This run uses the IHP SG13G2 PDK with a modified .lib file. The gates' delay, capacitance and power values were changed, so the results differ from those of the original IHP SG13G2. The other PDK files (.lef, .gds, wire RC) are unchanged.

<file path="src/rtl/dac_pkg.sv">
`default_nettype none
// ============================================================================
//  Module   : dac_pkg
//  Purpose  : Shared types and constants for the multi-channel serial DAC
//             driver: FSM state encoding, default parameter values and the
//             channel-index width helper.
//  Ports    : none (package)
//  Revision : 1.0  initial release
// ============================================================================
package dac_pkg;

   typedef enum logic [1:0] {
      IDLE  = 2'd0,
      SETUP = 2'd1,
      SHIFT = 2'd2,
      HOLD  = 2'd3
   } dac_state_e;

   localparam int DEF_NUM_CH    = 2;
   localparam int DEF_DATA_W    = 16;
   localparam int DEF_CLK_DIV   = 5;
   localparam int DEF_SYNC_IDLE = 2;
   localparam int DEF_REFRESH   = 0;

   // Channel index width; a single channel still gets a 1-bit index port.
   function automatic int ch_idx_w(input int n);
      return (n <= 1) ? 1 : $clog2(n);
   endfunction

endpackage
`default_nettype wire

</file>
<file path="src/rtl/rr_pending_arbiter.sv">
`default_nettype none
// ============================================================================
//  Module   : rr_pending_arbiter
//  Purpose  : Combinational round-robin picker. Returns the first set bit of
//             i_pending strictly after i_last, wrapping around. Presenting an
//             all-ones vector yields the plain "next channel" sequence.
//  Ports    : i_pending  NUM_CH  request vector
//             i_last     CH_W    last-served channel index
//             o_grant    CH_W    selected channel index
//             o_any      1       a request was found
//  Revision : 1.0  initial release
// ============================================================================
module rr_pending_arbiter
   import dac_pkg::*;
#(
   parameter  int NUM_CH = DEF_NUM_CH,
   localparam int CH_W   = ch_idx_w(NUM_CH)
) (
   input  logic [NUM_CH-1:0] i_pending,
   input  logic [CH_W-1:0]   i_last,
   output logic [CH_W-1:0]   o_grant,
   output logic              o_any
);

   // Offset i=1 is the channel right after i_last, i=NUM_CH is i_last itself,
   // so the last-served channel has the lowest priority.
   always_comb begin
      o_grant = '0;
      o_any   = 1'b0;
      for (int i = 1; i <= NUM_CH; i++) begin
         for (int j = 0; j < NUM_CH; j++) begin
            if (!o_any && i_pending[j] && (j == ((int'(i_last) + i) % NUM_CH))) begin
               o_any   = 1'b1;
               o_grant = CH_W'(j);
            end
         end
      end
   end

endmodule
`default_nettype wire

</file>
<file path="src/rtl/multi_dac_driver.sv">
`default_nettype none
// ============================================================================
//  Module   : multi_dac_driver
//  Purpose  : Multi-channel serial DAC driver. Per-channel sample writes land
//             in shadow registers and set a pending flag; a round-robin
//             arbiter picks the next channel and the FSM shifts the shadow
//             word MSB-first on a shared sclk/dout bus with a per-channel
//             active-low sync line. Optional continuous refresh.
//  Ports    : i_clk         1       block clock
//             i_reset       1       synchronous reset, active low
//             i_load_valid  1       write request
//             o_load_ready  1       write accepted when high with valid
//             i_load_ch     CH_W    target channel
//             i_load_data   DATA_W  sample word
//             o_load_err    1       pulse: handshake with out-of-range channel
//             o_sclk        1       serial clock, idles high
//             o_sync        NUM_CH  per-channel frame select, active low
//             o_dout        1       serial data
//             o_busy        1       FSM not idle
//             o_done        1       pulse at end of frame hold gap
//             o_done_ch     CH_W    channel of the completed frame
//  Revision : 1.0  initial release
// ============================================================================
module multi_dac_driver
   import dac_pkg::*;
#(
   parameter  int NUM_CH    = DEF_NUM_CH,
   parameter  int DATA_W    = DEF_DATA_W,
   parameter  int CLK_DIV   = DEF_CLK_DIV,
   parameter  int SYNC_IDLE = DEF_SYNC_IDLE,
   parameter  int REFRESH   = DEF_REFRESH,
   localparam int CH_W      = ch_idx_w(NUM_CH)
) (
   input  logic              i_clk,
   input  logic              i_reset,
   input  logic              i_load_valid,
   output logic              o_load_ready,
   input  logic [CH_W-1:0]   i_load_ch,
   input  logic [DATA_W-1:0] i_load_data,
   output logic              o_load_err,
   output logic              o_sclk,
   output logic [NUM_CH-1:0] o_sync,
   output logic              o_dout,
   output logic              o_busy,
   output logic              o_done,
   output logic [CH_W-1:0]   o_done_ch
);

   localparam int c_DIV_W  = (CLK_DIV <= 1) ? 1 : $clog2(CLK_DIV);
   localparam int c_BIT_W  = $clog2(DATA_W + 1);
   localparam int c_HOLD_W = (SYNC_IDLE <= 1) ? 1 : $clog2(SYNC_IDLE);
   localparam logic [CH_W-1:0] c_LAST_CH = CH_W'(NUM_CH - 1);

   dac_state_e          r_state;
   logic [c_DIV_W-1:0]  r_div;
   logic [c_BIT_W-1:0]  r_bitcnt;
   logic [c_HOLD_W-1:0] r_hold;
   logic [DATA_W-1:0]   r_shift;
   logic [DATA_W-1:0]   r_shadow [NUM_CH];
   logic [NUM_CH-1:0]   r_pending;
   logic [NUM_CH-1:0]   r_sync;
   logic [CH_W-1:0]     r_last;
   logic [CH_W-1:0]     r_cur;
   logic [CH_W-1:0]     r_done_ch;
   logic                r_sclk;
   logic                r_dout;
   logic                r_done;
   logic                r_err;

   logic                w_tick;
   logic                w_ch_ok;
   logic                w_wr_ok;
   logic                w_wr_bad;
   logic [CH_W-1:0]     w_pend_grant;
   logic                w_pend_any;
   logic [CH_W-1:0]     w_rr_grant;
   logic                w_rr_any;
   logic [CH_W-1:0]     w_sel_ch;
   logic                w_sel_any;
   logic                w_next_bit;

   assign o_load_ready = i_reset;
   assign w_tick       = (r_div == c_DIV_W'(CLK_DIV - 1));
   assign w_ch_ok      = (int'(i_load_ch) < NUM_CH);
   assign w_wr_ok      = i_load_valid && o_load_ready && w_ch_ok;
   assign w_wr_bad     = i_load_valid && o_load_ready && !w_ch_ok;

   // Pending requests always take priority; refresh only fills idle slots.
   // One register serves as both last-served channel and refresh pointer,
   // since every frame start updates them to the same value.
   rr_pending_arbiter #(.NUM_CH(NUM_CH)) u_arb_pend (
      .i_pending (r_pending),
      .i_last    (r_last),
      .o_grant   (w_pend_grant),
      .o_any     (w_pend_any)
   );

   rr_pending_arbiter #(.NUM_CH(NUM_CH)) u_arb_rr (
      .i_pending ({NUM_CH{1'b1}}),
      .i_last    (r_last),
      .o_grant   (w_rr_grant),
      .o_any     (w_rr_any)
   );

   assign w_sel_any = w_pend_any || ((REFRESH != 0) && w_rr_any);
   assign w_sel_ch  = w_pend_any ? w_pend_grant : w_rr_grant;

   generate
      if (DATA_W > 1) begin : g_next_bit
         assign w_next_bit = r_shift[DATA_W-2];
      end else begin : g_next_bit_w1
         assign w_next_bit = 1'b0;
      end
   endgenerate

   always_ff @(posedge i_clk) begin
      if (!i_reset) begin
         r_state   <= IDLE;
         r_div     <= '0;
         r_bitcnt  <= '0;
         r_hold    <= '0;
         r_shift   <= '0;
         r_pending <= '0;
         r_sync    <= '1;
         r_last    <= c_LAST_CH;
         r_cur     <= '0;
         r_done_ch <= '0;
         r_sclk    <= 1'b1;
         r_dout    <= 1'b0;
         r_done    <= 1'b0;
         r_err     <= 1'b0;
         for (int k = 0; k < NUM_CH; k++) begin
            r_shadow[k] <= '0;
         end
      end else begin
         r_done <= 1'b0;
         r_err  <= w_wr_bad;

         case (r_state)
            IDLE: begin
               r_div <= '0;
               if (w_sel_any) begin
                  r_shift             <= r_shadow[w_sel_ch];
                  r_dout              <= r_shadow[w_sel_ch][DATA_W-1];
                  r_pending[w_sel_ch] <= 1'b0;
                  r_cur               <= w_sel_ch;
                  r_last              <= w_sel_ch;
                  r_bitcnt            <= '0;
                  for (int k = 0; k < NUM_CH; k++) begin
                     r_sync[k] <= (CH_W'(k) != w_sel_ch);
                  end
                  r_state <= SETUP;
               end
            end

            SETUP: begin
               if (w_tick) begin
                  r_div   <= '0;
                  r_state <= SHIFT;
               end else begin
                  r_div <= r_div + 1'b1;
               end
            end

            SHIFT: begin
               if (w_tick) begin
                  r_div  <= '0;
                  r_sclk <= ~r_sclk;
                  if (r_sclk) begin
                     // Falling edge: the DAC latches the bit on dout.
                     r_bitcnt <= r_bitcnt + 1'b1;
                  end else if (r_bitcnt < c_BIT_W'(DATA_W)) begin
                     r_shift <= r_shift << 1;
                     r_dout  <= w_next_bit;
                  end else begin
                     r_sync  <= '1;
                     r_dout  <= 1'b0;
                     r_hold  <= '0;
                     r_state <= HOLD;
                  end
               end else begin
                  r_div <= r_div + 1'b1;
               end
            end

            HOLD: begin
               if (w_tick) begin
                  r_div <= '0;
                  if (r_hold == c_HOLD_W'(SYNC_IDLE - 1)) begin
                     r_done    <= 1'b1;
                     r_done_ch <= r_cur;
                     r_state   <= IDLE;
                  end else begin
                     r_hold <= r_hold + 1'b1;
                  end
               end else begin
                  r_div <= r_div + 1'b1;
               end
            end

            default: r_state <= IDLE;
         endcase

         // Placed after the FSM so a write coinciding with selection of the
         // same channel keeps it pending; the frame already took the old word.
         if (w_wr_ok) begin
            r_shadow[i_load_ch]  <= i_load_data;
            r_pending[i_load_ch] <= 1'b1;
         end
      end
   end

   assign o_load_err = r_err;
   assign o_sclk     = r_sclk;
   assign o_sync     = r_sync;
   assign o_dout     = r_dout;
   assign o_busy     = (r_state != IDLE);
   assign o_done     = r_done;
   assign o_done_ch  = r_done_ch;

endmodule
`default_nettype wire

</file>
<file path="config.mk">
export PLATFORM = ihp-sg13g2
export DESIGN_NAME = multi_dac_driver
export DESIGN_NICKNAME = d
export VERILOG_FILES = /design/src/rtl/dac_pkg.sv /design/src/rtl/rr_pending_arbiter.sv /design/src/rtl/multi_dac_driver.sv
export SDC_FILE = /design/constraint.sdc
export NUM_CORES = 1
export LEC_CHECK = 0
export BUFFER_PORTS_ARGS = -buffer_cell sg13g2_buf_2
export CORE_ASPECT_RATIO = 0.7
export CORE_MARGIN = 20
export CORE_UTILIZATION = 26
export DETAILED_ROUTE_END_ITERATION = 7
export GPL_ROUTABILITY_DRIVEN = 0
export LIB_FILES = /design/modified/sg13g2_stdcell_typ_1p20V_25C.lib
export SYNTH_ARGS = -nofsm -noshare
export SYNTH_HDL_FRONTEND = slang
export SYNTH_SLANG_ARGS = --single-unit
</file>
<file path="constraint.sdc">
create_clock -name i_clk -period 1.5 [get_ports i_clk]
set_input_delay 0.3 -clock i_clk [delete_from_list [all_inputs] [get_ports i_clk]]
set_output_delay 0.3 -clock i_clk [all_outputs]
set_load 0.03 [all_outputs]
</file>
<file path="ihp-sg13g2_excerpts/config.mk">
# From ihp-sg13g2/config.mk (excerpt)
# The design's config.mk overrides what is set with ?=.
export DONT_USE_CELLS += \
sg13g2_lgcp_1 \
sg13g2_sighold \
sg13g2_slgcp_1 \
sg13g2_dfrbp_2
export IO_PLACER_V ?= Metal2
export IO_PLACER_H ?= Metal3
export CORE_MARGIN ?= 17.5
export PLACE_DENSITY ?= 0.65
export MIN_ROUTING_LAYER    ?= Metal2
export MAX_ROUTING_LAYER    ?= Metal5
</file>
<file path="ihp-sg13g2_excerpts/tech.lef">
# From ihp-sg13g2/lef/sg13g2_tech.lef (excerpt)
LAYER Metal2
  TYPE ROUTING ;
  DIRECTION VERTICAL ;
  PITCH 0.48 ;
  WIDTH 0.20 ;
END Metal2
LAYER Metal3
  TYPE ROUTING ;
  DIRECTION HORIZONTAL ;
  PITCH 0.42 ;
  WIDTH 0.20 ;
END Metal3
LAYER Metal4
  TYPE ROUTING ;
  DIRECTION VERTICAL ;
  PITCH 0.48 ;
  WIDTH 0.20 ;
END Metal4
LAYER Metal5
  TYPE ROUTING ;
  DIRECTION HORIZONTAL ;
  PITCH 0.42 ;
  WIDTH 0.20 ;
END Metal5
# From ihp-sg13g2/lef/sg13g2_stdcell.lef (excerpt)
SITE CoreSite
  CLASS CORE ;
  SIZE 0.48 BY 3.78 ;
END CoreSite
</file>
<file path="ihp-sg13g2_excerpts/setRC.tcl">
# From ihp-sg13g2/setRC.tcl (excerpt)
# kohm/um and pF/um, for estimates until the routed wires are extracted.
set_layer_rc -layer Metal2 -resistance 2.53519E-03 -capacitance 1.69121E-04
set_layer_rc -layer Metal3 -resistance 1.54329E-03 -capacitance 1.82832E-04
set_layer_rc -layer Metal4 -resistance 6.31424E-04 -capacitance 1.66454E-04
set_layer_rc -layer Metal5 -resistance 6.84051E-04 -capacitance 8.57431E-05
set_wire_rc -signal -resistance 2.07259E-03 -capacitance 1.73072E-04
set_wire_rc -clock -resistance 2.48603E-03 -capacitance 1.44812E-04
</file>
<file path="ihp-sg13g2_excerpts/modified/cells.lib">
/* modified .lib (not the original values) */
/* Excerpt of the modified library that the flow read. It holds, for a selection of cell families,
   the type with the most total area after synthesis of the first run. It also covers part of the
   worst setup path after synthesis of the first run. Some of that path's arcs have their delay
   table, with only the index points near the path's slews and loads. Of an arc's conditions, only
   those that set its delay on the path are kept. The other tables are samples, cut to their first
   index points. Everything else is left out. */
/* /design/modified/sg13g2_stdcell_typ_1p20V_25C.lib (modified) */
library (sg13g2_stdcell_typ_1p20V_25C) {
  delay_model : table_lookup;
  capacitive_load_unit (1,pf);
  leakage_power_unit : "1pW";
  time_unit : "1ns";
  voltage_unit : "1V";
  nom_voltage : 1.2;
  power_lut_template (POWER_7x7ds1) {
    variable_1 : input_transition_time;
    variable_2 : total_output_net_capacitance;
  }
  lu_table_template (TIMING_DELAY_7x7ds1) {
    variable_1 : input_net_transition;
    variable_2 : total_output_net_capacitance;
  }
  power_lut_template (passive_POWER_7x1ds1) {
    variable_1 : input_transition_time;
  }
  cell (sg13g2_a21o_1) {
    area : 12.7008;
    cell_leakage_power : 131.386;
    pin (X) {
      direction : "output";
      function : "((A1*A2)+B1)";
      max_capacitance : 0.3;
    }
    pin (A1) {
      direction : "input";
      capacitance : 0.00334262;
    }
    pin (A2) {
      direction : "input";
      capacitance : 0.00345303;
    }
    pin (B1) {
      direction : "input";
      capacitance : 0.0032369;
    }
  }
  cell (sg13g2_a21oi_1) {
    area : 9.072;
    pin (Y) {
      direction : "output";
      function : "!((A1*A2)+B1)";
      max_capacitance : 0.3;
      timing () {
        related_pin : "A2";
        timing_sense : negative_unate;
        timing_type : combinational;
        cell_rise (TIMING_DELAY_7x7ds1) {
          index_1 ("0.174, 0.3294, 0.6408");
          index_2 ("0.001, 0.0234");
          values ( \
            "0.0811102, 0.200456", \
            "0.0991116, 0.240211", \
            "0.121175, 0.304046" \
          );
        }
      }
    }
    pin (A1) {
      direction : "input";
      capacitance : 0.00370712;
    }
    pin (A2) {
      direction : "input";
      capacitance : 0.00375087;
    }
    pin (B1) {
      direction : "input";
      capacitance : 0.0035403;
    }
  }
  cell (sg13g2_and2_1) {
    area : 9.072;
    cell_leakage_power : 148.619;
    pin (X) {
      direction : "output";
      function : "(A*B)";
      max_capacitance : 0.3;
      timing () {
        related_pin : "A";
        timing_sense : positive_unate;
        timing_type : combinational;
        cell_rise (TIMING_DELAY_7x7ds1) {
          index_1 ("0.0186, 0.0966, 0.174");
          index_2 ("0.001, 0.0234, 0.039");
          values ( \
            "0.0689494, 0.140485, 0.185936", \
            "0.102427, 0.174975, 0.220347", \
            "0.124395, 0.197803, 0.24341" \
          );
        }
      }
    }
    pin (A) {
      direction : "input";
      capacitance : 0.00333075;
    }
    pin (B) {
      direction : "input";
      capacitance : 0.00332232;
    }
  }
  cell (sg13g2_buf_1) {
    area : 7.2576;
    cell_leakage_power : 113.627;
    pin (X) {
      direction : "output";
      function : "A";
      max_capacitance : 0.3;
    }
    pin (A) {
      direction : "input";
      capacitance : 0.00305558;
    }
  }
  cell (sg13g2_buf_8) {
    area : 23.5872;
    pin (X) {
      direction : "output";
      function : "A";
      max_capacitance : 2.4;
      timing () {
        related_pin : "A";
        timing_sense : positive_unate;
        timing_type : combinational;
        cell_rise (TIMING_DELAY_7x7ds1) {
          index_1 ("0.0186, 0.0966");
          index_2 ("0.001, 0.1872");
          values ( \
            "0.0413441, 0.0952461", \
            "0.0693221, 0.124094" \
          );
        }
      }
    }
    pin (A) {
      direction : "input";
      capacitance : 0.0115638;
    }
  }
  cell (sg13g2_dfrbpq_1) {
    area : 48.9888;
    cell_leakage_power : 724.933;
    pin (Q) {
      direction : "output";
      function : "IQ";
      max_capacitance : 0.3;
      timing () {
        related_pin : "CLK";
        timing_sense : non_unate;
        timing_type : rising_edge;
        cell_rise (TIMING_DELAY_7x7ds1) {
          index_1 ("0.0186, 0.0966");
          index_2 ("0.0234, 0.039");
          values ( \
            "0.257005, 0.307252", \
            "0.301254, 0.351635" \
          );
        }
      }
    }
    pin (CLK) {
      direction : "input";
      capacitance : 0.00296356;
      internal_power () {
        rise_power (passive_POWER_7x1ds1) {
          index_1 ("0.0186, 0.0966, 0.174");
          values ( \
            "0.00806416, 0.00778216, 0.00780144" \
          );
        }
      }
    }
    pin (D) {
      direction : "input";
      capacitance : 0.00151899;
    }
    pin (RESET_B) {
      direction : "input";
      capacitance : 0.00544273;
    }
    ff (IQ,IQN) {
      clear : "RESET_B'";
      clocked_on : "CLK";
      next_state : "D";
    }
  }
  cell (sg13g2_inv_1) {
    area : 5.4432;
    cell_leakage_power : 54.1828;
    pin (Y) {
      direction : "output";
      function : "!(A)";
      max_capacitance : 0.3;
      timing () {
        related_pin : "A";
        timing_sense : negative_unate;
        timing_type : combinational;
        cell_rise (TIMING_DELAY_7x7ds1) {
          index_1 ("0.0186, 0.0966, 0.174");
          index_2 ("0.001, 0.0234");
          values ( \
            "0.0236494, 0.0976314", \
            "0.0458084, 0.146486", \
            "0.0568782, 0.185185" \
          );
        }
      }
    }
    pin (A) {
      direction : "input";
      capacitance : 0.00401443;
    }
  }
  cell (sg13g2_mux2_1) {
    area : 18.144;
    cell_leakage_power : 307.924;
    pin (X) {
      direction : "output";
      function : "(!S*A0)+(S*A1)";
      max_capacitance : 0.3;
      timing () {
        related_pin : "S";
        timing_sense : negative_unate;
        timing_type : combinational;
        when : "(A0 * !A1)";
        cell_fall (TIMING_DELAY_7x7ds1) {
          index_1 ("0.0186, 0.0966, 0.174");
          index_2 ("0.001, 0.0234");
          values ( \
            "0.159398, 0.235387", \
            "0.197791, 0.273697", \
            "0.222256, 0.298026" \
          );
        }
      }
    }
    pin (A0) {
      direction : "input";
      capacitance : 0.0030308;
    }
    pin (A1) {
      direction : "input";
      capacitance : 0.00314422;
    }
    pin (S) {
      direction : "input";
      capacitance : 0.00550484;
    }
  }
  cell (sg13g2_nand2_1) {
    area : 7.2576;
    cell_leakage_power : 56.0595;
    pin (Y) {
      direction : "output";
      function : "!(A*B)";
      max_capacitance : 0.3;
      internal_power () {
        related_pin : "B";
        rise_power (POWER_7x7ds1) {
          index_1 ("0.0186, 0.0966, 0.174");
          index_2 ("0.001, 0.0234, 0.039");
          values ( \
            "0.00140025, 0.00150616, 0.00148844", \
            "0.00129074, 0.00140844, 0.00141217", \
            "0.00137425, 0.00136417, 0.00139081" \
          );
        }
      }
    }
    pin (A) {
      direction : "input";
      capacitance : 0.00354969;
    }
    pin (B) {
      direction : "input";
      capacitance : 0.00366309;
    }
  }
  cell (sg13g2_nand4_1) {
    area : 10.8864;
    pin (Y) {
      direction : "output";
      function : "!(A*B*C*D)";
      max_capacitance : 0.3;
      timing () {
        related_pin : "C";
        timing_sense : negative_unate;
        timing_type : combinational;
        cell_fall (TIMING_DELAY_7x7ds1) {
          index_1 ("0.0186, 0.0966");
          index_2 ("0.001, 0.0234, 0.039");
          values ( \
            "0.0744383, 0.241687, 0.356844", \
            "0.0985496, 0.269876, 0.385424" \
          );
        }
      }
    }
    pin (A) {
      direction : "input";
      capacitance : 0.00353137;
    }
    pin (B) {
      direction : "input";
      capacitance : 0.00370272;
    }
    pin (C) {
      direction : "input";
      capacitance : 0.00372576;
    }
    pin (D) {
      direction : "input";
      capacitance : 0.00368919;
    }
  }
  cell (sg13g2_nor2_1) {
    area : 7.2576;
    cell_leakage_power : 83.7527;
    pin (Y) {
      direction : "output";
      function : "!(A+B)";
      max_capacitance : 0.3;
    }
    pin (A) {
      direction : "input";
      capacitance : 0.00380085;
    }
    pin (B) {
      direction : "input";
      capacitance : 0.00364882;
    }
  }
  cell (sg13g2_nor2b_2) {
    area : 12.7008;
    pin (Y) {
      direction : "output";
      function : "!(A+!B_N)";
      max_capacitance : 0.6;
      timing () {
        related_pin : "B_N";
        timing_sense : positive_unate;
        timing_type : combinational;
        cell_rise (TIMING_DELAY_7x7ds1) {
          index_1 ("0.0966, 0.174");
          index_2 ("0.001, 0.0468");
          values ( \
            "0.0734479, 0.15884", \
            "0.0893529, 0.175245" \
          );
        }
      }
    }
    pin (A) {
      direction : "input";
      capacitance : 0.00708956;
    }
    pin (B_N) {
      direction : "input";
      capacitance : 0.00335059;
    }
  }
  cell (sg13g2_o21ai_1) {
    area : 9.072;
    cell_leakage_power : 164.632;
    pin (Y) {
      direction : "output";
      function : "!((A1+A2)*B1)";
      max_capacitance : 0.3;
      timing () {
        related_pin : "A1";
        timing_sense : negative_unate;
        timing_type : combinational;
        cell_rise (TIMING_DELAY_7x7ds1) {
          index_1 ("0.0186, 0.0966");
          index_2 ("0.001, 0.0234, 0.039");
          values ( \
            "0.0695152, 0.232572, 0.344223", \
            "0.0991622, 0.266273, 0.378219" \
          );
        }
      }
      internal_power () {
        related_pin : "B1";
        rise_power (POWER_7x7ds1) {
          index_1 ("0.0186, 0.0966");
          index_2 ("0.001, 0.0234");
          values ( \
            "0.00157079, 0.00204713", \
            "0.00142854, 0.00182821" \
          );
        }
      }
    }
    pin (A1) {
      direction : "input";
      capacitance : 0.0043493;
    }
    pin (A2) {
      direction : "input";
      capacitance : 0.00430937;
    }
    pin (B1) {
      direction : "input";
      capacitance : 0.00414042;
    }
  }
  cell (sg13g2_or2_1) {
    area : 9.072;
    cell_leakage_power : 99.9586;
    pin (X) {
      direction : "output";
      function : "(A+B)";
      max_capacitance : 0.3;
      timing () {
        related_pin : "A";
        timing_sense : positive_unate;
        timing_type : combinational;
        cell_rise (TIMING_DELAY_7x7ds1) {
          index_1 ("0.0186, 0.0966");
          index_2 ("0.001, 0.0234, 0.039");
          values ( \
            "0.03382, 0.0734046, 0.0994644", \
            "0.0561182, 0.0960168, 0.122108" \
          );
        }
      }
    }
    pin (A) {
      direction : "input";
      capacitance : 0.00259219;
    }
    pin (B) {
      direction : "input";
      capacitance : 0.00241198;
    }
  }
  cell (sg13g2_tiehi) {
    area : 7.2576;
    cell_leakage_power : 51.0982;
    pin (L_HI) {
      direction : "output";
      function : "1";
    }
  }
  cell (sg13g2_xnor2_1) {
    area : 14.5152;
    cell_leakage_power : 198.662;
    pin (Y) {
      direction : "output";
      function : "!(A^B)";
      max_capacitance : 0.3;
      timing () {
        related_pin : "A";
        timing_sense : non_unate;
        timing_type : combinational;
        cell_rise (TIMING_DELAY_7x7ds1) {
          index_1 ("0.0186, 0.0966");
          index_2 ("0.001, 0.0234");
          values ( \
            "0.0375333, 0.128626", \
            "0.0565371, 0.150822" \
          );
        }
      }
    }
    pin (A) {
      direction : "input";
      capacitance : 0.00787051;
    }
    pin (B) {
      direction : "input";
      capacitance : 0.00712363;
    }
  }
}
</file>
(results with the modified .lib)
Word level (Yosys, flattened, before mapping)
Memory sizes are Yosys's and may differ from the RTL's.
Index checks and enable logic that the tools add are counted.
- memories: 1
- bits in writable memories: 32
- input bits: 20
- register bits after elaboration: 36
- output and inout port bits: 9
- word-level logic and storage cells: 145
- memories (name ; depth ; width ; read ports ; clocked after Yosys merged registers in ; write ports ; line ; source):
    r_shadow ; 2 ; 16 ; 1 ; 0 ; 2 ; multi_dac_driver.sv:59 ; logic [DATA_W-1:0] r_shadow [NUM_CH];
- mux-type cells: 62
- magnitude comparators: 5
- add/sub/neg operators: 5
- reductions and logical operators: 37
- equal/unequal tests: 15
- bitwise gates (word level): 7
- operators with widths (operator ; number):
    logical NOT 32 bit ; 2
    two-way mux 15 bit ; 4
    two-way mux 1 bit ; 32
    case mux 15 bit (2 select lines) ; 1
    two-way mux 2 bit ; 12
    != test 2 bit, second input constant ; 9
    two-way mux 16 bit ; 1
    OR reduction 16 bit ; 1
    two-way mux 5 bit ; 3
    AND reduction 5 bit ; 3
    logical AND 1 bit ; 13
    case mux 5 bit (2 select lines) ; 1
    case mux 2 bit (4 select lines) ; 1
    AND reduction 4 bit ; 2
    AND reduction 7 bit ; 1
    logical NOT 1 bit ; 6
    case mux 3 bit (2 select lines) ; 1
    AND reduction 3 bit ; 2
    nonzero test 2 bit ; 3
    adder 5 x 1 -> 5 bit, second input constant ; 1
    less-than comparator 5 bit, second input constant ; 1
    equality test 2 bit, first input constant ; 2
    equality test 2 bit, second input constant ; 2
    less-than comparator 1 x 2 -> 1 bit, second input constant ; 2
    17 further kinds ; 25

Depth between registers and ports, before layout
Gate-level depths: netlist of the first run.
- depth in word-level cells: 29
- gate-level depth with buffers: 7

Cells and area by module
From an unflattened synthesis of the first run, not the netlist that was laid out.
- cell total of the unflattened synthesis: 381
- area, all modules: 6279.6 µm²
- modules (own cells, without submodules) (module ; instances ; cells each ; area an instance (µm²) ; seq. area each (µm²)):
    multi_dac_driver ; 1 ; 375 ; 6217.9 ; 3331.2
    rr_pending_arbiter ; 2 ; 3 ; 30.8 ; 0.0

Worst setup path after synthesis of the first run
OpenSTA, ideal clock, no wires.
- kind: register to register
- start: register r_state[1]
- end: register r_bitcnt[1]
- period minus slack after synthesis: 1095 ps
- setup time: 143 ps
- cell stages (with the launch flop): 6
- slack: 405 ps
- arrival time: 952 ps
- buffers on the path: 1
- path through: dfrbpq_1 > nor2b_2 > buf_8 > nand4_1 > a21oi_1 > mux2_1
- cells in the longest elaborated chain, start to end: 3
- elaborated cells between the ends (all ways): 8
- classes of those cells: eq/ne: 4; mux: 1; reduce/logical: 3
- ends and longest elaborated chain (item ; line ; source):
    start, declared ; multi_dac_driver.sv:54 ; dac_state_e r_state;
    start signal, assigned ; multi_dac_driver.sv:118 ; r_state <= IDLE;
    start signal, assigned ; multi_dac_driver.sv:152 ; r_state <= SETUP;
    start signal, assigned ; multi_dac_driver.sv:159 ; r_state <= SHIFT;
    equality test 2 bit / logical NOT 2 bit (equally long branches) ; multi_dac_driver.sv:139 ; case (r_state)
    != test 2 bit (no source line) / nonzero test 2 bit (equally long branches) ; - ;
    AND reduction 4 bit (no source line) ; - ;
    end signal, assigned ; multi_dac_driver.sv:171 ; r_bitcnt <= r_bitcnt + 1'b1;
    end, declared ; multi_dac_driver.sv:56 ; logic [c_BIT_W-1:0] r_bitcnt;
Several ways; a longest one is shown, not always the timed one.
A chain may end at the register's enable or synchronous reset.

Worst setup path in the final report of the first run
- start: register r_state[1]
- end: output o_busy
- cells in the longest elaborated chain, start to end: 1
- ends and longest elaborated chain (item ; line ; source):
    nonzero test 2 bit ; multi_dac_driver.sv:217 ; assign o_busy = (r_state != IDLE);
    end, declared ; multi_dac_driver.sv:44 ; output logic o_busy,
No other way between the ends.

Cells and area after synthesis of the first run, for the excerpt's cell types
- instances and area (cell ; number ; area (µm²)):
    dfrbpq_1 ; 68 ; 3331.2
    o21ai_1 ; 67 ; 607.8
    nand2_1 ; 45 ; 326.6
    mux2_1 ; 16 ; 290.3
    nor2_1 ; 39 ; 283.0
    nand4_1 ; 20 ; 217.7
    a21o_1 ; 17 ; 215.9
    buf_1 ; 26 ; 188.7
    inv_1 ; 24 ; 130.6
    a21oi_1 ; 12 ; 108.9
    buf_8 ; 2 ; 47.2
    and2_1 ; 3 ; 27.2
    xnor2_1 ; 1 ; 14.5
    nor2b_2 ; 1 ; 12.7
    or2_1 ; 1 ; 9.1
    tiehi ; 1 ; 7.3
    types not in the excerpt (16) ; 66 ; 634.9
    total ; 409 ; 6453.7

Slew, load and delay along the worst setup path after synthesis of the first run
OpenSTA, ideal clock, no wires.
- kind: register to register
- launch clock arrival: 0.0000 ns
- arcs (cell ; arc ; edge in and out ; slew at the input (ns) ; load (pF) ; arc delay (ns) ; arrival at the output (ns)):
    dfrbpq_1 ; CLK->Q ; rise->rise ; 0.0000 ; 0.0334 ; 0.2786 ; 0.2786
    nor2b_2 ; B_N->Y ; rise->rise ; 0.1660 ; 0.0118 ; 0.1079 ; 0.3865
    buf_8 ; A->X ; rise->rise ; 0.0478 ; 0.0207 ; 0.0576 ; 0.4440
    nand4_1 ; C->Y ; rise->fall ; 0.0186 ; 0.0182 ; 0.2028 ; 0.6468
    a21oi_1 ; A2->Y ; fall->rise ; 0.2411 ; 0.0056 ; 0.1151 ; 0.7619
    mux2_1 ; S->X ; rise->fall ; 0.0774 ; 0.0015 ; 0.1901 ; 0.9520
- arrival time: 0.9520 ns
- required time: 1.3568 ns
- slack: 0.4048 ns

(results with the modified .lib)
==> results of run 1 <==
## logic make-up after synthesis
kind of cell / count (synthesis)
AND/OR/NAND/NOR: 163
AO/OA/AOI/OAI: 101
flip-flops: 68
buffers and inverters: 58
multiplexers: 16
other: 2
XOR/XNOR: 1
## cell usage after synthesis (all sizes together) (2+ instances only)
master  count  area, um^2
nand4      20         218
mux2       16         290
nand2b      9        81.6
nor3       11        99.8
o21ai      67         608
nor2b       6        58.1
buf        33         287
nand2      45         327
inv        25         138
nand3      22         200
nor2       40         294
a21o       17         216
a22oi       3        32.5
dfrbpq     68        3330
a21oi      13         123
nor4        3        32.7
and3        2        25.4
and2        3        27.2
## worst paths after layout
kind / endpoint / depth (start not counted) / slack [ns]
max: o_busy / 4 / 0.25
min reg2reg: o_done_ch / 2 / 0.33
max reg2reg: o_sync[1] / 5 / 0.26
min: r_shadow[0][7] / 3 / 0.22
## metrics by stage
step | cell area (um^2) | total power, W | hold WS (ns) | cells | setup WS, ns
2_1_floorplan | 6940 | 0.00211 | 0.302 | 476 | 0.405
3_3_place_gp | 7270 | 0.00220 | 0.320 | 520 | 0.270
3_5_place_dp | 7270 | 0.00220 | 0.325 | 520 | 0.235
4_1_cts | 8100 | 0.00455 | 0.201 | 549 | 0.230
5_1_grt | 8100 | 0.00468 | 0.205 | 549 | 0.109
6_report | 8100 | 0.00452 | 0.218 | 549 | 0.252
## cells in the final DEF, fill, tap and decap left out
master / instances
a21o_1: 17
a21oi_1: 12
a21oi_2: 1
a221oi_1: 1
a22oi_1: 3
and2_1: 3
and3_1: 1
and3_2: 1
buf_1: 58
buf_16: 16
buf_2: 31
buf_8: 1
dfrbpq_1: 68
inv_1: 24
inv_2: 1
mux2_1: 16
nand2_1: 45
nand2b_1: 9
nand3_1: 22
nand3b_1: 1
nand4_1: 20
nor2_1: 39
nor2_2: 1
nor2b_1: 5
nor2b_2: 1
nor3_1: 11
nor4_1: 3
o21ai_1: 67
or2_1: 1
tiehi: 68
tielo: 1
xnor2_1: 1
## worst register-to-register path, stage by stage, from the launching register on
cell and delay [ns]:
dfrbpq_1 0.21, buf_1 0.13, nand2b_1 0.27, nor3_1 0.19, o21ai_1 0.18, a22oi_1 0.11
## metal layers
metal | wire length [um] | up-vias | track usage
Metal2 | 6800 | 1317 | 0.109
Metal5 | 0 | - | 0
Metal3 | 4970 | 25 | 0.0665
Metal1 | - | 1652 | -
Metal4 | 88 | 0 | 0
## registers in the layout, summed over array words and instances, names as in the netlist, 2 cells and up
| register | flops |
|---|---|
| r_shadow | 32 |
| r_shift | 15 |
| r_bitcnt | 5 |
| r_div | 3 |
| o_sync | 2 |
| r_pending | 2 |
| r_state | 2 |
## power breakdown
part / internal [W] / switching, W
Clock: 0.00155 / 0.000773
Sequential: 0.00186 / 0.0000362
Combinational: 0.000102 / 0.000201
## layout make-up
type                    count  area [um^2]  share of cell area
clock buffers              29          836               0.103
inverters                  25          138              0.0170
multi-input cells         281         2680               0.331
flip-flops and latches     68         3330               0.411
tie cells                  69          501              0.0618
repair buffers             77          615              0.0759
==> impl_metrics.csv, run 1 <==
group,metric,value,unit
global_routing,grt_max_degree,17,
timing,fin_skew,0.00800,ns
detailed_routing,wl,11.9,mm
critical_path,crit_type,"reg2out",
critical_path,crit_buf_inv,3,
detailed_routing,wl_per_cell,21.6,um
yosys,synth_comb_area_leader,"simple AND/OR/NAND/NOR gates",
timing,tightest_slew,0.273,ns
critical_path,crit_path_cell_trace,"buf_1, nor2_1, inv_1, buf_2",
yosys,synth_compound_area_frac,0.154,
yosys,yosys.area_share.simple,0.215,
floorplan,n_tap_cell,0,
cts,cts_setup_buffers,0,
timing,min_period,1.25,ns
critical_path,r2r-start,"r_state[1]",
detailed_routing,dr.pass1.iters,4,
timing,finalSetupTns,0,ns
final_layout,diodes,0,
critical_path,startpoint,"r_state[1]",
floorplan,dieWidth,228,um
critical_path,critPathMaxFanout,8,
critical_path,cp_slowest_stage_delay,0.20,ns
floorplan,start_util,0.268,
yosys,ys_seq_area_frac,0.516,
placement,port_buffers,27,
status,status,"finished, violations left",
power,max-vdd-ir-drop,8740,uV
worst_hold_path,hp-class,"in2reg",
floorplan,core_area,24100,um^2
final_layout,fillers,1601,
detailed_routing,drc,0,
critical_path,cp_slowest_cell,"dfrbpq_1",
timing,rsz0062_at_grt,"no",
yosys,yosysWarnings,1,
cts,cts_resized,0,
cts,cts_sinks,68,
cts,hold_buffers,0,
global_routing,grt_pass1_vias,3105,
yosys,ys_types,32,
yosys,avgSynthCellArea,15.8,um^2
cts,clkSlewWorstSetupHoldPaths,0.02,ns
floorplan,num_rows,34,
cts,cts-root-buf,"buf_8",
cts,h-tree-depth,4,
job,cap_violations,0,
yosys,synth_xor_area_frac,0.00225,
timing,relSlewSlack,0.891,
yosys,synth_area,6450,um^2
floorplan,ioPinCount,29,
timing,finalSetupViolCount,0,
timing,finalCritPeriodShare,0.832,
final_layout,fin_util,0.336,
yosys,synth_ff_type,"dfrbpq_1",
worst_hold_path,hp-start,"i_load_data[7]",
yosys,netlist_instances,409,
yosys,synth.area.mux_share,0.0450,
cts,insertion_delay,0.24,ns
timing,drv_fanout,1,
detailed_routing,vias,2994,
final_layout,drive_gt1_frac,0.0965,
power,p_per_area,557,nW/um^2
final_layout,area_delta_synth_final,25.6,%
power,p_leak,941,nW
floorplan,dieArea,39200,um^2
critical_path,cp-start-kind,"flip-flop",
timing,hold_viol_final,0,
critical_path,crit_arrival,0.95,ns
status,violations,"fanout limit",
detailed_routing,viasPerCell,5.45,
timing,fmax,0.801,GHz
detailed_routing,drtIter0Drc,115,
detailed_routing,antenna_violating_nets_post_route,0,
global_routing,track_usage,0.0427,
placement,hpwl,9.20,mm
floorplan,die_height,172,um
final_layout,nNetsFinal,559,
critical_path,path_delay_family,"buffers and inverters",
global_routing,antenna_found_initial,0,
cts,clockBufferDepth,2,
cts,cts_inserted_buffers,17,
critical_path,worstSetupEndpointType,"primary output",
cts,cts_tree,"built",
global_routing,grt_pass1_wl,19.1,mm
global_routing,grt_overflow,0,
timing,slew_violations,0,
critical_path,critPathRequiredTime,1.20,ns
yosys,synth_seq_cells,68,
(Power assumes the default switching activity.)
==> run 2: changes to the inputs <==
clock period = 1.3 ns   (was 1.5 ns; I/O delays follow)
(results with the modified .lib)
==> impl_metrics.csv, run 2 (same netlist as run 1, synthesis figures left out) <==
group,metric,value,unit
critical_path,crit_buf_inv,3,
timing,relSlewSlack,0.905,
placement,hpwl,9.00,mm
detailed_routing,wl,11.6,mm
placement,port_buffers,27,
power,max-vdd-ir-drop,15100,uV
timing,finalSetupTns,0,ns
final_layout,multi_input_area,2680,um^2
critical_path,worstSetupEndpointType,"primary output",
timing,fmax,0.858,GHz
job,cap_violations,0,
cts,cts_sinks,68,
timing,hold_viol_final,0,
floorplan,core_area,24100,um^2
cts,h-tree-depth,4,
final_layout,mostFrequentLayoutCells,"68 x dfrbpq_1, 68 x tiehi, 67 x o21ai_1",
final_layout,final_cell_area,8170,um^2
detailed_routing,drc,0,
placement,placed_area,7330,um^2
detailed_routing,antenna_violating_nets_post_route,0,
cts,cts_tree,"built",
detailed_routing,wl_per_cell,21.0,um
cts,insertion_delay,0.24,ns
critical_path,cp_slowest_stage_delay,0.20,ns
critical_path,critPathMaxFanout,8,
floorplan,num_rows,34,
status,violations,"fanout limit",
timing,tightest_slew,0.238,ns
floorplan,dieArea,39200,um^2
power,p_leak,944,nW
cts,cts_inserted_buffers,17,
critical_path,crit_type,"reg2out",
final_layout,largest_reg_flops,32,
floorplan,ioPinCount,29,
final_layout,diodes,0,
timing,drv_fanout,1,
final_layout,drive_gt1_frac,0.101,
timing,finalCritPeriodShare,0.897,
detailed_routing,vias,3042,
timing,finalSetupViolCount,0,
status,status,"finished, violations left",
detailed_routing,drtIter0Drc,182,
final_layout,largestRegisters,"r_shadow (32), r_shift (15), r_bitcnt (5)",
detailed_routing,dr.pass1.iters,4,
timing,slew_violations,0,
global_routing,grt_pass1_vias,3145,
final_layout,fin_util,0.339,
power,p_per_area,638,nW/um^2
timing,min_period,1.17,ns
timing,fin_skew,0.00619,ns
final_layout,area_delta_synth_final,26.6,%
critical_path,path_delay_family,"buffers and inverters",
final_layout,regMostFlops,"r_shadow",
detailed_routing,route.metal3.wl,5.00,mm
cts,clkSlewWorstSetupHoldPaths,0.02,ns
floorplan,dieWidth,228,um
detailed_routing,routed-wl-metal4,187,um
critical_path,crit_arrival,0.91,ns
placement,place_ws,0.138,ns
detailed_routing,viasPerCell,5.50,
final_layout,layout.area.seq,3330,um^2
worst_hold_path,hp-class,"in2reg",
cts,clockBufferDepth,2,
critical_path,cp_slowest_cell,"dfrbpq_1",
power,p_total,0.00521,W
critical_path,cp-start-kind,"flip-flop",
floorplan,n_tap_cell,0,
global_routing,antenna_found_initial,0,
global_routing,track_usage,0.0427,
cts,cts-root-buf,"buf_8",
critical_path,critPathRequiredTime,1.04,ns
cts,cts_setup_buffers,0,
critical_path,crit_path_cell_trace,"buf_1, nor2_1, inv_2, buf_2",
global_routing,grt_pass1_wl,19.0,mm
global_routing,grt_overflow,0,
detailed_routing,drt-metal2-wl,6.42,mm
timing,setup_ws,0.134,ns
global_routing,grt_max_degree,17,
floorplan,start_util,0.268,
floorplan,die_height,172,um
final_layout,nNetsFinal,563,
final_layout,fillers,1560,
timing,rsz0062_at_grt,"no",
==> run 2: worst paths after layout <==
kind / startpoint / to / slack (ns) / depth (start not counted)
max reg2reg: r_pending[0] / r_shift[10] / 0.16 / 6
min reg2reg: r_cur / o_done_ch / 0.32 / 2
min: i_load_data[12] / r_shadow[0][12] / 0.18 / 3
max: r_state[1] / o_busy / 0.13 / 4
==> run 2: cell type report <==
class,instances,share of cell area
timing repair buffer,81,0.0829
tie,69,0.0613
clock buffer,29,0.102
inverter,25,0.0171
multi-input combinational,281,0.329
sequential,68,0.408
==> run 2: power by group <==
group	switching, W	internal [W]
registers	0.0000410	0.00214
clock network	0.000876	0.00178
logic	0.000234	0.000131
==> run 2: timing repair <==
item,in CTS,in global routing
gates resized for setup,0,1
setup endpoints to repair,0,1
hold buffers,0,0
==> run 2: metal layers <==
| metal | track usage | share of wire | vias to the layer above |
|---|---|---|---|
| Metal5 | 0 | 0 | - |
| Metal2 | 0.109 | 0.55 | 1337 |
| Metal4 | 0 | 0.016 | 0 |
| Metal1 | - | - | 1669 |
| Metal3 | 0.0672 | 0.43 | 36 |
==> run 2: metrics by stage <==
stage / cells / hold WS (ns)
floorplan: 476 / 0.302
global placement: 524 / 0.320
detailed placement: 524 / 0.320
CTS: 553 / 0.158
global route: 553 / 0.157
finish: 553 / 0.180
==> run 2: worst min-delay path, cell delays in order <==
cell	delay [ns]
buf_2	0.05
nand2_1	0.03
o21ai_1	0.04
==> run 3: changes to the inputs <==
CORE_ASPECT_RATIO = 1.75   (was 0.7)
(results with the modified .lib)
==> impl_metrics.csv, run 3 (same netlist as run 1, synthesis figures left out) <==
group,metric,value,unit
detailed_routing,wl_per_cell,21.4,um
critical_path,cp_slowest_cell,"dfrbpq_1",
final_layout,final_cell_area,8190,um^2
cts,cts_sinks,68,
detailed_routing,drtIter0Drc,242,
timing,relSlewSlack,0.887,
floorplan,dieArea,39500,um^2
final_layout,mostFrequentLayoutCells,"68 x dfrbpq_1, 68 x tiehi, 67 x o21ai_1",
final_layout,nNetsFinal,568,
timing,slew_violations,0,
placement,place_inst,524,
worst_hold_path,hp-class,"in2reg",
critical_path,path_delay_family,"flip-flops",
cts,cts-root-buf,"buf_8",
timing,tightest_slew,0.284,ns
final_layout,diodes,0,
power,p_per_area,638,nW/um^2
detailed_routing,viasPerCell,5.55,
critical_path,critPathRequiredTime,1.37,ns
placement,port_buffers,27,
critical_path,crit_arrival,1.25,ns
global_routing,track_usage,0.0429,
cts,hold_buffers,0,
placement,hpwl,9.38,mm
timing,hold_viol_final,0,
power,p_leak,938,nW
timing,finalCritPeriodShare,0.904,
global_routing,grt_max_degree,17,
critical_path,crit_path_cell_trace,"nand2b_1, a21oi_2, buf_8, buf_2, mux2_1, o21ai_1",
final_layout,largestRegisters,"r_shadow (32), r_shift (15), r_bitcnt (5)",
final_layout,area_delta_synth_final,27.0,%
floorplan,core_area,24200,um^2
power,p_total,0.00523,W
final_layout,largest_reg_flops,32,
floorplan,num_rows,54,
detailed_routing,drc,0,
timing,fin_skew,0.00884,ns
global_routing,grt_overflow,0,
critical_path,cp_slowest_stage_delay,0.28,ns
detailed_routing,vias,3099,
timing,min_period,1.18,ns
critical_path,crit_buf_inv,2,
cts,cts_tree,"built",
critical_path,worstSetupEndpointType,"flip-flop",
floorplan,die_height,248,um
final_layout,fillers,1606,
power,max-vdd-ir-drop,5350,uV
timing,rsz0062_at_grt,"no",
global_routing,antenna_found_initial,0,
status,violations,"fanout limit",
cts,h-tree-depth,4,
placement,placed_area,7300,um^2
status,status,"finished, violations left",
final_layout,regMostFlops,"r_shadow",
timing,finalSetupTns,0,ns
detailed_routing,wl,11.9,mm
cts,cts_inserted_buffers,17,
critical_path,critPathMaxFanout,8,
critical_path,cp-start-kind,"flip-flop",
global_routing,grt_pass1_wl,19.2,mm
global_routing,grt_pass1_vias,3115,
cts,clockBufferDepth,2,
detailed_routing,dr.pass1.iters,4,
floorplan,ioPinCount,29,
timing,fin_hold_ws,0.179,ns
job,cap_violations,0,
cts,clkSlewWorstSetupHoldPaths,0.02,ns
timing,finalSetupViolCount,0,
floorplan,dieWidth,159,um
critical_path,crit_type,"reg2reg",
timing,drv_fanout,1,
timing,fmax,0.851,GHz
floorplan,n_tap_cell,0,
floorplan,start_util,0.267,
final_layout,drive_gt1_frac,0.0986,
cts,insertion_delay,0.24,ns
final_layout,finalNonFillerCells,558,
detailed_routing,antenna_violating_nets_post_route,0,
-- run 3: cell count changes in the layout (fill, tap and decap cells not counted), sizes merged --
cell	delta
buf	+5
-- run 3: final timing paths --
kind / start / endpoint / cells past startpoint / slack, ns
worst min-delay path: i_load_data[2] / r_shadow[0][2] / 3 / 0.18
worst max-delay path: r_pending[1] / r_shift[13] / 6 / 0.12
worst min register to register: o_sync[1] / o_sync[1] / 2 / 0.33
worst max register to register: r_pending[1] / r_shift[13] / 6 / 0.12
-- run 3: routing by layer --
layer	global-route usage	up-vias	wire length, um
Metal5	0	-	0
Metal4	0.00266	0	598
Metal3	0.0538	105	4180
Metal2	0.125	1318	7140
Metal1	-	1676	-
-- run 3: worst min-delay path, cell delays in order --
cell and delay [ns]:
buf_2 0.05, nand2_1 0.03, o21ai_1 0.04
-- run 3: per-stage QoR --
stage	worst slack [ns]	utilization
6_report	0.125	0.339
5_1_grt	0.0456	0.339
4_1_cts	0.0552	0.336
3_5_place_dp	0.0870	0.302
3_3_place_gp	0.153	0.302
2_1_floorplan	0.205	-
-- run 3: what timing repair did --
item | 4_1_cts | 5_1_grt
setup endpoints to repair | 0 | 1
gates resized for setup | 0 | 0
setup buffers | 0 | 5
-- run 3: where the power goes --
part | internal, W | switching [W] | total (W)
Combinational | 0.000133 | 0.000237 | 0.000370
Sequential | 0.00214 | 0.0000411 | 0.00218
Clock | 0.00178 | 0.000893 | 0.00268
Total | 0.00406 | 0.00117 | 0.00523
-- run 3: layout make-up --
cell class | instances | area [um^2] | area share
sequential | 68 | 3330 | 0.407
timing repair buffer | 86 | 704 | 0.0859
inverter | 25 | 138 | 0.0168
multi-input combinational | 281 | 2680 | 0.328
tie | 69 | 501 | 0.0611
clock buffer | 29 | 836 | 0.102
